--- config.mk ---
export PLATFORM = asap7
export DESIGN_NAME = time_code_generator
export DESIGN_NICKNAME = d
export VERILOG_FILES = /design/src/rtl/time_code_generator.sv
export SDC_FILE = /design/constraint.sdc
export NUM_CORES = 1
export LEC_CHECK = 0
export BUFFER_PORTS_ARGS = -buffer_cell BUFx4_ASAP7_75t_R
export CORE_MARGIN = 1.5
export CORE_UTILIZATION = 55
export CORNER = BC
export DETAILED_ROUTE_END_ITERATION = 6
export PLACE_DENSITY = 0.91
export SYNTH_ARGS = -nofsm -noshare
export SYNTH_HDL_FRONTEND = slang
export SYNTH_SLANG_ARGS = --single-unit
export TNS_END_PERCENT = 10
--- constraint.sdc ---
# times in ps, capacitances in fF
create_clock -name clk -period 730 [get_ports clk]
set_input_delay 73 -clock clk [delete_from_list [all_inputs] [get_ports clk]]
set_output_delay 73 -clock clk [all_outputs]
set_load 0.5 [all_outputs]
--- src/rtl/time_code_generator.sv ---
// Wall-clock hour/minute counter with a registered one-hot day-phase code for the lighting system.
// Latency: a load or tick is visible on the next clk edge; tcode and tcode_chg update on that same edge.
// Backpressure: none; set_en wins over tick_min, and every request gets a one-cycle set_ack or set_err.
module time_code_generator #(
    parameter int MORNING_START = 6,
    parameter int NOON_START    = 12,
    parameter int EVENING_START = 17,
    parameter int NIGHT_START   = 21
) (
    input  logic       clk,
    input  logic       rst,
    input  logic       tick_min,
    input  logic       set_en,
    input  logic [4:0] set_hour,
    input  logic [5:0] set_min,
    output logic       set_ack,
    output logic       set_err,
    output logic [4:0] hour,
    output logic [5:0] minute,
    output logic [3:0] tcode,
    output logic       tcode_chg
);

    localparam logic [3:0] PH_MORNING = 4'b0001;
    localparam logic [3:0] PH_NOON    = 4'b0010;
    localparam logic [3:0] PH_EVENING = 4'b0100;
    localparam logic [3:0] PH_NIGHT   = 4'b1000;

    logic [4:0] hour_nxt;
    logic [5:0] minute_nxt;
    logic [3:0] tcode_nxt;
    logic       load_ok;
    logic       load_bad;

    // Map an hour to its day phase; anything outside the three daytime bands is night.
    function automatic logic [3:0] phase_of(input logic [4:0] h);
        int hv;
        hv = int'(h);
        if (hv >= MORNING_START && hv < NOON_START) begin
            phase_of = PH_MORNING;
        end else if (hv >= NOON_START && hv < EVENING_START) begin
            phase_of = PH_NOON;
        end else if (hv >= EVENING_START && hv < NIGHT_START) begin
            phase_of = PH_EVENING;
        end else begin
            phase_of = PH_NIGHT;
        end
    endfunction

    // Next time: a load request (valid or not) takes priority and swallows a same-cycle tick.
    always_comb begin
        hour_nxt   = hour;
        minute_nxt = minute;
        load_ok    = 1'b0;
        load_bad   = 1'b0;
        if (set_en) begin
            if (set_hour <= 5'd23 && set_min <= 6'd59) begin
                load_ok    = 1'b1;
                hour_nxt   = set_hour;
                minute_nxt = set_min;
            end else begin
                load_bad = 1'b1;
            end
        end else if (tick_min) begin
            if (minute == 6'd59) begin
                minute_nxt = 6'd0;
                hour_nxt   = (hour == 5'd23) ? 5'd0 : hour + 5'd1;
            end else begin
                minute_nxt = minute + 6'd1;
            end
        end
        tcode_nxt = phase_of(hour_nxt);
    end

    // Time, handshake pulses and phase code; tcode leaves its all-zero reset value on the first edge.
    always_ff @(posedge clk or posedge rst) begin
        if (rst) begin
            hour      <= 5'd0;
            minute    <= 6'd0;
            tcode     <= 4'b0000;
            tcode_chg <= 1'b0;
            set_ack   <= 1'b0;
            set_err   <= 1'b0;
        end else begin
            hour      <= hour_nxt;
            minute    <= minute_nxt;
            tcode     <= tcode_nxt;
            tcode_chg <= (tcode_nxt != tcode);
            set_ack   <= load_ok;
            set_err   <= load_bad;
        end
    end

endmodule

--- asap7_excerpts/config.mk ---
# Some lines of asap7/config.mk
# A value set with ?= is a default, which the design's own settings replace.
export DONT_USE_CELLS          = *x1p*_ASAP7* *xp*_ASAP7*
export DONT_USE_CELLS          += SDF* ICG*
export MIN_ROUTING_LAYER       ?= M2
export MIN_CLK_ROUTING_LAYER   ?= M4
export MAX_ROUTING_LAYER       ?= M7
--- asap7_excerpts/tech.lef ---
# Some lines of asap7/lef/asap7_tech_1x_201209.lef
LAYER M2
  TYPE ROUTING ;
  DIRECTION HORIZONTAL ;
  WIDTH 0.018 ;
  PITCH 0.045 0.036 ;
END M2
LAYER M3
  TYPE ROUTING ;
  DIRECTION VERTICAL ;
  PITCH 0.036 ;
  WIDTH 0.018 ;
END M3
LAYER M4
  TYPE ROUTING ;
  DIRECTION HORIZONTAL ;
  PITCH 0.048 ;
  WIDTH 0.024 ;
END M4
LAYER M5
  TYPE ROUTING ;
  DIRECTION VERTICAL ;
  PITCH 0.048 ;
  WIDTH 0.024 ;
END M5
LAYER M6
  TYPE ROUTING ;
  DIRECTION HORIZONTAL ;
  PITCH 0.064 ;
  WIDTH 0.032 ;
END M6
LAYER M7
  TYPE ROUTING ;
  DIRECTION VERTICAL ;
  PITCH 0.064 ;
  WIDTH 0.032 ;
  TYPE ROUTING ;
  DIRECTION VERTICAL ;
END M7
# Some lines of asap7/lef/asap7sc7p5t_28_R_1x_220121a.lef
SITE asap7sc7p5t
  CLASS CORE ;
  SIZE 0.054 BY 0.270 ;
END asap7sc7p5t
--- asap7_excerpts/setRC.tcl ---
# Some lines of asap7/setRC.tcl
# kohm/um and fF/um, for estimates until the routed wires are extracted.
set_layer_rc -layer M2 -resistance 4.62311E-02 -capacitance 1.84542E-01
set_layer_rc -layer M3 -resistance 3.63251E-02 -capacitance 1.53955E-01
set_layer_rc -layer M4 -resistance 2.03083E-02 -capacitance 1.89434E-01
set_layer_rc -layer M5 -resistance 1.93005E-02 -capacitance 1.71593E-01
set_layer_rc -layer M6 -resistance 1.18619E-02 -capacitance 1.76146E-01
set_layer_rc -layer M7 -resistance 1.25311E-02 -capacitance 1.47030E-01
set_wire_rc -signal -resistance 3.23151E-02 -capacitance 1.73323E-01
set_wire_rc -clock -resistance 5.13971E-02 -capacitance 1.44549E-01
--- asap7_excerpts/cells.lib ---
/* An excerpt, not the whole library; the values are those that the flow read. Cells: for some kinds
   of gate, the type with the most total area after synthesis. It also covers part of the worst
   setup path after layout. Delay tables are given for some arcs of that path. Units and nominal
   conditions, the same in each file, are given once. Other cells, attributes and tables are
   omitted. */
/* asap7/lib/NLDM/asap7sc7p5t_AO_RVT_FF_nldm_211120.lib.gz */
library (asap7sc7p5t_AO_RVT_FF_nldm_211120) {
  delay_model : table_lookup;
  capacitive_load_unit (1,ff);
  leakage_power_unit : "1pW";
  time_unit : "1ps";
  voltage_unit : "1V";
  input_threshold_pct_fall : 50;
  input_threshold_pct_rise : 50;
  nom_temperature : 0;
  nom_voltage : 0.77;
  output_threshold_pct_fall : 50;
  output_threshold_pct_rise : 50;
  slew_lower_threshold_pct_fall : 10;
  slew_lower_threshold_pct_rise : 10;
  slew_upper_threshold_pct_fall : 90;
  slew_upper_threshold_pct_rise : 90;
  operating_conditions (PVT_0P77V_0C) {
    process : 1;
    temperature : 0;
    voltage : 0.77;
  }
  cell (AO32x1_ASAP7_75t_R) {
    area : 0.11664;
    leakage_power () {
      value : 81.0493;
    }
    pin (Y) {
      direction : output;
      function : "(A1 * A2 * A3) + (B1 * B2)";
    }
    pin (A1) {
      direction : input;
      capacitance : 0.555933;
    }
    pin (A2) {
      direction : input;
      capacitance : 0.469737;
    }
    pin (A3) {
      direction : input;
      capacitance : 0.517448;
    }
    pin (B1) {
      direction : input;
      capacitance : 0.485909;
    }
    pin (B2) {
      direction : input;
      capacitance : 0.443089;
    }
  }
}
/* asap7/lib/NLDM/asap7sc7p5t_INVBUF_RVT_FF_nldm_220122.lib.gz */
library (asap7sc7p5t_INVBUF_RVT_FF_nldm_211120) {
  cell (INVx1_ASAP7_75t_R) {
    area : 0.04374;
    leakage_power () {
      value : 32.6162;
    }
    pin (Y) {
      direction : output;
      function : "!A";
    }
    pin (A) {
      direction : input;
      capacitance : 0.683716;
    }
  }
}
/* asap7/lib/NLDM/asap7sc7p5t_OA_RVT_FF_nldm_211120.lib.gz */
library (asap7sc7p5t_OA_RVT_FF_nldm_211120) {
  lu_table_template (delay_template_7x7_x1) {
    variable_1 : input_net_transition;
    variable_2 : total_output_net_capacitance;
  }
  cell (OA21x2_ASAP7_75t_R) {
    area : 0.10206;
    pin (Y) {
      direction : output;
      function : "(A1 * B) + (A2 * B)";
      timing () {
        related_pin : "A1";
        timing_sense : positive_unate;
        timing_type : combinational;
        cell_rise (delay_template_7x7_x1) {
          index_1 ("5, 10, 20, 40, 80, 160, 320");
          index_2 ("1.44, 2.88, 5.76, 11.52, 23.04, 46.08, 92.16");
          values ( \
            "15.7801, 18.3333, 22.7067, 30.6648, 46.0091, 76.4574, 137.218", \
            "17.2546, 19.8084, 24.1784, 32.1385, 47.4927, 77.9388, 138.706", \
            "20.0816, 22.6091, 26.9702, 34.9336, 50.287, 80.7305, 141.501", \
            "24.225, 26.8158, 31.2289, 39.2793, 54.6635, 85.1009, 145.87", \
            "29.7245, 32.3504, 36.7253, 44.8101, 60.2376, 90.7811, 151.581", \
            "36.7667, 39.6099, 44.1351, 52.1451, 67.4722, 97.9856, 158.933", \
            "45.6464, 48.9037, 53.8097, 61.9531, 77.3175, 107.738, 168.625" \
          );
        }
      }
    }
    pin (A1) {
      direction : input;
      capacitance : 0.618357;
    }
    pin (A2) {
      direction : input;
      capacitance : 0.64849;
    }
    pin (B) {
      direction : input;
      capacitance : 0.636321;
    }
  }
}
/* asap7/lib/NLDM/asap7sc7p5t_SIMPLE_RVT_FF_nldm_211120.lib.gz */
library (asap7sc7p5t_SIMPLE_RVT_FF_nldm_250407) {
  lu_table_template (delay_template_7x7) {
    variable_1 : input_net_transition;
    variable_2 : total_output_net_capacitance;
  }
  cell (AND3x1_ASAP7_75t_R) {
    area : 0.08748;
    pin (Y) {
      direction : output;
      function : "(A * B * C)";
      timing () {
        related_pin : "B";
        timing_sense : positive_unate;
        timing_type : combinational;
        cell_rise (delay_template_7x7) {
          index_1 ("5, 10, 20, 40, 80, 160, 320");
          index_2 ("0.72, 1.44, 2.88, 5.76, 11.52, 23.04, 46.08");
          values ( \
            "16.7725, 19.377, 23.8259, 31.8249, 47.072, 77.2787, 137.556", \
            "17.7186, 20.3156, 24.7689, 32.771, 48.0234, 78.2219, 138.515", \
            "19.5793, 22.1907, 26.653, 34.652, 49.9277, 80.1295, 140.418", \
            "22.2795, 24.9614, 29.5257, 37.6974, 53.023, 83.2383, 143.532", \
            "26.2325, 28.9676, 33.5729, 41.7565, 57.2065, 87.5833, 147.897", \
            "31.7725, 34.6854, 39.4779, 47.7063, 63.1082, 93.4879, 153.993", \
            "39.2848, 42.629, 47.7858, 56.3258, 71.9671, 102.407, 162.912" \
          );
        }
      }
    }
    pin (A) {
      direction : input;
      capacitance : 0.653322;
    }
    pin (B) {
      direction : input;
      capacitance : 0.612447;
    }
    pin (C) {
      direction : input;
      capacitance : 0.645417;
    }
  }
  cell (OR4x1_ASAP7_75t_R) {
    area : 0.10206;
    pin (Y) {
      direction : output;
      function : "(A) + (B) + (C) + (D)";
      timing () {
        related_pin : "A";
        timing_sense : positive_unate;
        timing_type : combinational;
        cell_fall (delay_template_7x7) {
          index_1 ("5, 10, 20, 40, 80, 160, 320");
          index_2 ("0.72, 1.44, 2.88, 5.76, 11.52, 23.04, 46.08");
          values ( \
            "21.6998, 24.5747, 29.284, 37.2037, 51.3206, 78.2612, 131.569", \
            "22.7491, 25.6279, 30.3266, 38.2458, 52.3677, 79.3021, 132.608", \
            "25.4538, 28.3186, 33.0125, 40.9382, 55.0602, 81.9959, 135.314", \
            "30.3312, 33.297, 38.0753, 46.0905, 60.2347, 87.1943, 140.498", \
            "37.6556, 40.5978, 45.3613, 53.4889, 67.9403, 95.1434, 148.431", \
            "48.9856, 52.0806, 56.9736, 65.1252, 79.5009, 106.748, 160.398", \
            "67.2928, 70.6477, 75.931, 84.2752, 98.6505, 125.812, 179.486" \
          );
        }
      }
    }
    pin (A) {
      direction : input;
      capacitance : 0.65693;
    }
    pin (B) {
      direction : input;
      capacitance : 0.613645;
    }
    pin (C) {
      direction : input;
      capacitance : 0.612334;
    }
    pin (D) {
      direction : input;
      capacitance : 0.630443;
    }
  }
}
/* asap7/lib/NLDM/asap7sc7p5t_SEQ_RVT_FF_nldm_220123.lib */
library (asap7sc7p5t_SEQ_RVT_FF_nldm_220123) {
  cell (DFFASRHQNx1_ASAP7_75t_R) {
    area : 0.37908;
    leakage_power () {
      value : 190.671;
    }
    pin (QN) {
      direction : output;
      function : "IQN";
    }
    pin (CLK) {
      direction : input;
      capacitance : 0.503152;
    }
    pin (D) {
      direction : input;
      capacitance : 0.623429;
    }
    pin (RESETN) {
      direction : input;
      capacitance : 0.802909;
    }
    pin (SETN) {
      direction : input;
      capacitance : 1.16446;
    }
    ff (IQN,IQNN) {
      clear : "!SETN";
      clocked_on : "CLK";
      next_state : "!D";
      preset : "!RESETN";
    }
  }
}
==> Use of the excerpt's cells after synthesis <==
{ "synth_cells_by_type": {"columns": ["lib_cell", "n", "area_um2"], "rows": [
  ["DFFASRHQNx1", 18, 6.823],
  ["INVx1", 25, 1.094],
  ["AO32x1", 7, 0.816],
  ["OA21x2", 4, 0.408],
  ["OR4x1", 2, 0.204],
  ["AND3x1", 1, 0.087],
  ["other types (28)", 71, 7.319],
  ["total", 128, 16.752]
]} }

==> Slew, load and delay along the final worst setup path <==
Extracted parasitics: loads include the wires, and delays are computed at the effective capacitance, not at the whole load.
{ "layout_launch": {"path_kind": "input to register", "input_arrival_ps": 73.0} }
{ "layout_arcs": {"columns": ["lib_cell", "arc", "edges", "wire_delay_in_ps", "input_transition_ps", "output_load_fF", "arc_delay_ps", "t_out_ps"], "rows": [
  ["BUFx4", "A to Y", "rise to rise", 0.0, 0.1, 9.64, 21.0, 94.0],
  ["INVx1", "A to Y", "rise to fall", 2.6, 22.7, 8.41, 27.7, 124.4],
  ["OR3x1", "A to Y", "fall to fall", 0.2, 46.7, 7.94, 46.9, 171.5],
  ["OA211x2", "C to Y", "fall to fall", 0.9, 46.2, 0.69, 39.4, 211.8],
  ["OR3x2", "B to Y", "fall to fall", 0.1, 9.7, 4.06, 29.6, 241.4],
  ["INVx4", "A to Y", "fall to rise", 0.3, 17.5, 4.98, 9.8, 251.5],
  ["AND3x1", "B to Y", "rise to rise", 0.3, 12.6, 0.62, 17.8, 269.6],
  ["OA21x2", "A1 to Y", "rise to rise", 0.0, 8.8, 1.97, 17.8, 287.5],
  ["XNOR2x2", "B to Y", "rise to fall", 0.1, 11.0, 0.77, 24.7, 312.3],
  ["OR4x1", "A to Y", "fall to fall", 0.1, 6.9, 0.69, 22.0, 334.3]
]} }
{ "layout_path_end": {"arrival_ps": 334.4, "t_required_ps": 760.1, "setup_slack_ps": 425.7} }

==> results by group <==
Clocking
  – Post-CTS resize count: 0
  – CTS max path bufs: 2
  – CTS tree: done
  – CTS Sinks: 18
  – Clock-pin slew on the worst setup and hold paths: 23 ps
  – Post-CTS Hold Buffers: 0
  – Num CTS Buffers: 3
  – H-tree depth: 1
  – Setup repair bufs after CTS: 0
  – Clock Tree Root: BUFx2
  – Clock Latency Late Sink: 33 ps

Drt
  – Iter 0 DRT Violations: 23
  – Routed wire length: 372 µm
  – DR vias/cell: 6.56
  – Drt wl/cell: 1.75 µm
  – Post-route antenna net violation count: 0
  – Via count: 1398
  – DRC viols: 0
  – DR pass1 iterations: 3

Run status
  – Status: completed

Place
  – Port bufs: 32
  – Post-Place Worst Slack: 394 ps
  – DP Wirelength: 304 µm
  – Gp weighted congestion: 0.520

Worst setup path
  – Crit. Startpoint: set_en
  – Critical path buffers and inverters: 3
  – Worst path slowest cell: OR3x1
  – Worst-case reg-to-reg path depth: 8
  – R2R Path Start: minute[0]
  – CP peak stage delay: 47 ps
  – CP Max Fanout: 11
  – CP Data Arrival Time: 334 ps
  – Worst Setup Path Type: in -> reg
  – WP depth: 10
  – Crit. End Element: register
  – Crit-path leading delay family: simple AND/OR/NAND/NOR gates
  – Startpoint types: input port
  – Crit-path cells: BUFx4, INVx1, OR3x1, OA211x2, OR3x2, INVx4, AND3x1, OA21x2, XNOR2x2, OR4x1
  – CP Data Required Time: 760 ps

Final layout
  – # fillers: 125
  – Commonest non-fill, non-tap cells in the layout: 32 x BUFx4, 25 x INVx1, 18 x DFFASRHQNx1, 18 x TIEHIx1, 9 x AO21x1
  – Share of cells above drive strength 1: 0.331
  – Antenna cells: 0
  – Final net count: 191
  – Commonest non-fill, non-tap cell in the layout: BUFx4
  – Layout overhead on the synthesized area: 29.7%

Die
  – I/O Pins: 33
  – Starting Density: 0.599
  – Core Box Area: 28.0 µm²
  – Die ar.: 72.6 µm²
  – Die Height: 8.52 µm
  – Chip Width: 8.52 µm
  – Row Count: 19

STA
  – Max Transition Viols Final: 0
  – Worst slew margin: 0.652
  – Fmax: 3.29 GHz
  – Worst Tran Pin Value: 111 ps
  – Fin worst setup slack: 426 ps
  – Clock skew: 2.25 ps
  – RSZ-0062 raised after global routing: false
  – Period utilization: 0.417
  – Fin. Hold Viols: 0
  – Final min period: 304 ps
  – Setup TNS: 0 ps
  – Endpoints failing setup: 0
  – Hold_ws: 61.5 ps

Global routing
  – Total GRT Usage: 0.0655
  – Largest net degree at the start of global routing: 19
  – First-pass GRT wire length: 605 µm
  – Number of global-route vias before repair: 1288
  – Gr ovfl total: 0

Power
  – VDD IR max: 3.36 mV
  – Leakage power: 10.4 nW
  – PwrDens: 5320 nW/µm²

Hold path
  – Hold_sp: set_min[3]
  – Worst Hold Class: in -> reg
  – Cell count of the worst hold path: 2

Flow run
  – Max-cap violations: 0

Logic synthesis
  – Mapped Cells: 128
  – Number of synthesized register bits: 18
  – Synth Cell Area: 16.8 µm²
  – Netlist cell types: 34
  – Synth warn: 1
  – Post-synth ARST share: 1.00
  – Mean Syn Cell Area: 0.131 µm²
  – Ys flop type: DFFASRHQNx1
  – Sequential area share after synthesis: 0.407
==> synthesized netlist by cell type, drive strengths merged, types with 2 or more instances <==
cell | n | area (µm²)
OR2 | 2 | 0.175
NAND2 | 3 | 0.262
AO22 | 2 | 0.262
OAI21 | 5 | 0.583
OA21 | 4 | 0.408
AND5 | 4 | 0.467
AND2 | 6 | 0.525
AND4 | 3 | 0.306
OR3 | 6 | 0.539
AND3 | 2 | 0.190
NOR2 | 8 | 0.700
DFFASRHQN | 18 | 6.82
XNOR2 | 4 | 0.671
OR4 | 2 | 0.204
INV | 29 | 1.37
AO21 | 9 | 0.787
AO32 | 7 | 0.816
BUF | 6 | 0.539
==> path summary, 6_finish.rpt <==
kind	slack (ps)	end
setup / recovery	426	tcode_chg
hold / removal	62	minute[3]
setup reg to reg	442	tcode_chg
hold reg to reg	62	hour[3]
max in group asynchronous	643	minute[5]
min in group asynchronous	65	minute[0]
==> area by class of cell <==
type / count / area (µm²) / area share
well taps: 38 / 1.11 / 0.0510
multi-input cells: 74 / 7.98 / 0.367
flip-flops and latches: 18 / 6.82 / 0.314
clock buffers: 4 / 0.394 / 0.0181
repair buffers: 32 / 3.27 / 0.150
inverters: 29 / 1.37 / 0.0631
tie cells: 18 / 0.787 / 0.0362
==> worst register-to-register path, stage by stage, from the launching register on <==
cell and delay (ps):
DFFASRHQNx1 56, OR4x1 32, OR5x1 45, OA21x2 24, AOI211x1 28, NOR2x1 22, AO32x1 33, XNOR2x1 18
OR4x1 26
==> routing by layer <==
layer	up-vias	part of all wire	wire length [µm]	GRT usage
M5	0	0.062	23	0.0304
M1	510	-	-	-
M6	0	0	0	0
M2	745	0.33	124	0.141
M4	25	0.10	38	0.0217
M3	118	0.50	185	0.127
M7	-	0	0	0
==> flip-flops by register name (all words and copies together) (netlist names) <==
name / cells
set_ack: 1
minute: 6
tcode: 4
hour: 5
set_err: 1
tcode_chg: 1
==> through the flow <==
stage	power (mW)	util	instances	cell area, µm²
after floorplan	0.0764	-	145	17.5
after global placement	0.0921	0.762	209	21.3
after detailed placement	0.0928	0.762	209	21.3
after CTS	0.116	0.776	213	21.7
after global routing	0.119	0.776	213	21.7
final	0.116	0.776	213	21.7
==> where the power goes <==
part | switching [mW] | leakage (nW) | total [mW] | internal, mW
Sequential | 0.00694 | 2.07 | 0.0452 | 0.0382
Clock | 0.0119 | 0.283 | 0.0236 | 0.0117
Combinational | 0.0206 | 8.06 | 0.0468 | 0.0262
Total | 0.0394 | 10.4 | 0.116 | 0.0761
==> logic make-up (layout without fill, tap and decap cells) <==
family	after synthesis	in the layout	synth area share
and+or+nand+nor	37	37	0.208
buffers and inverters	35	65	0.114
AOI/OAI and AO/OA	33	33	0.228
DFF	18	18	0.407
xor gates and xnor gates	4	4	0.0400
other	1	18	0.00261
(Power assumes the default switching activity.)
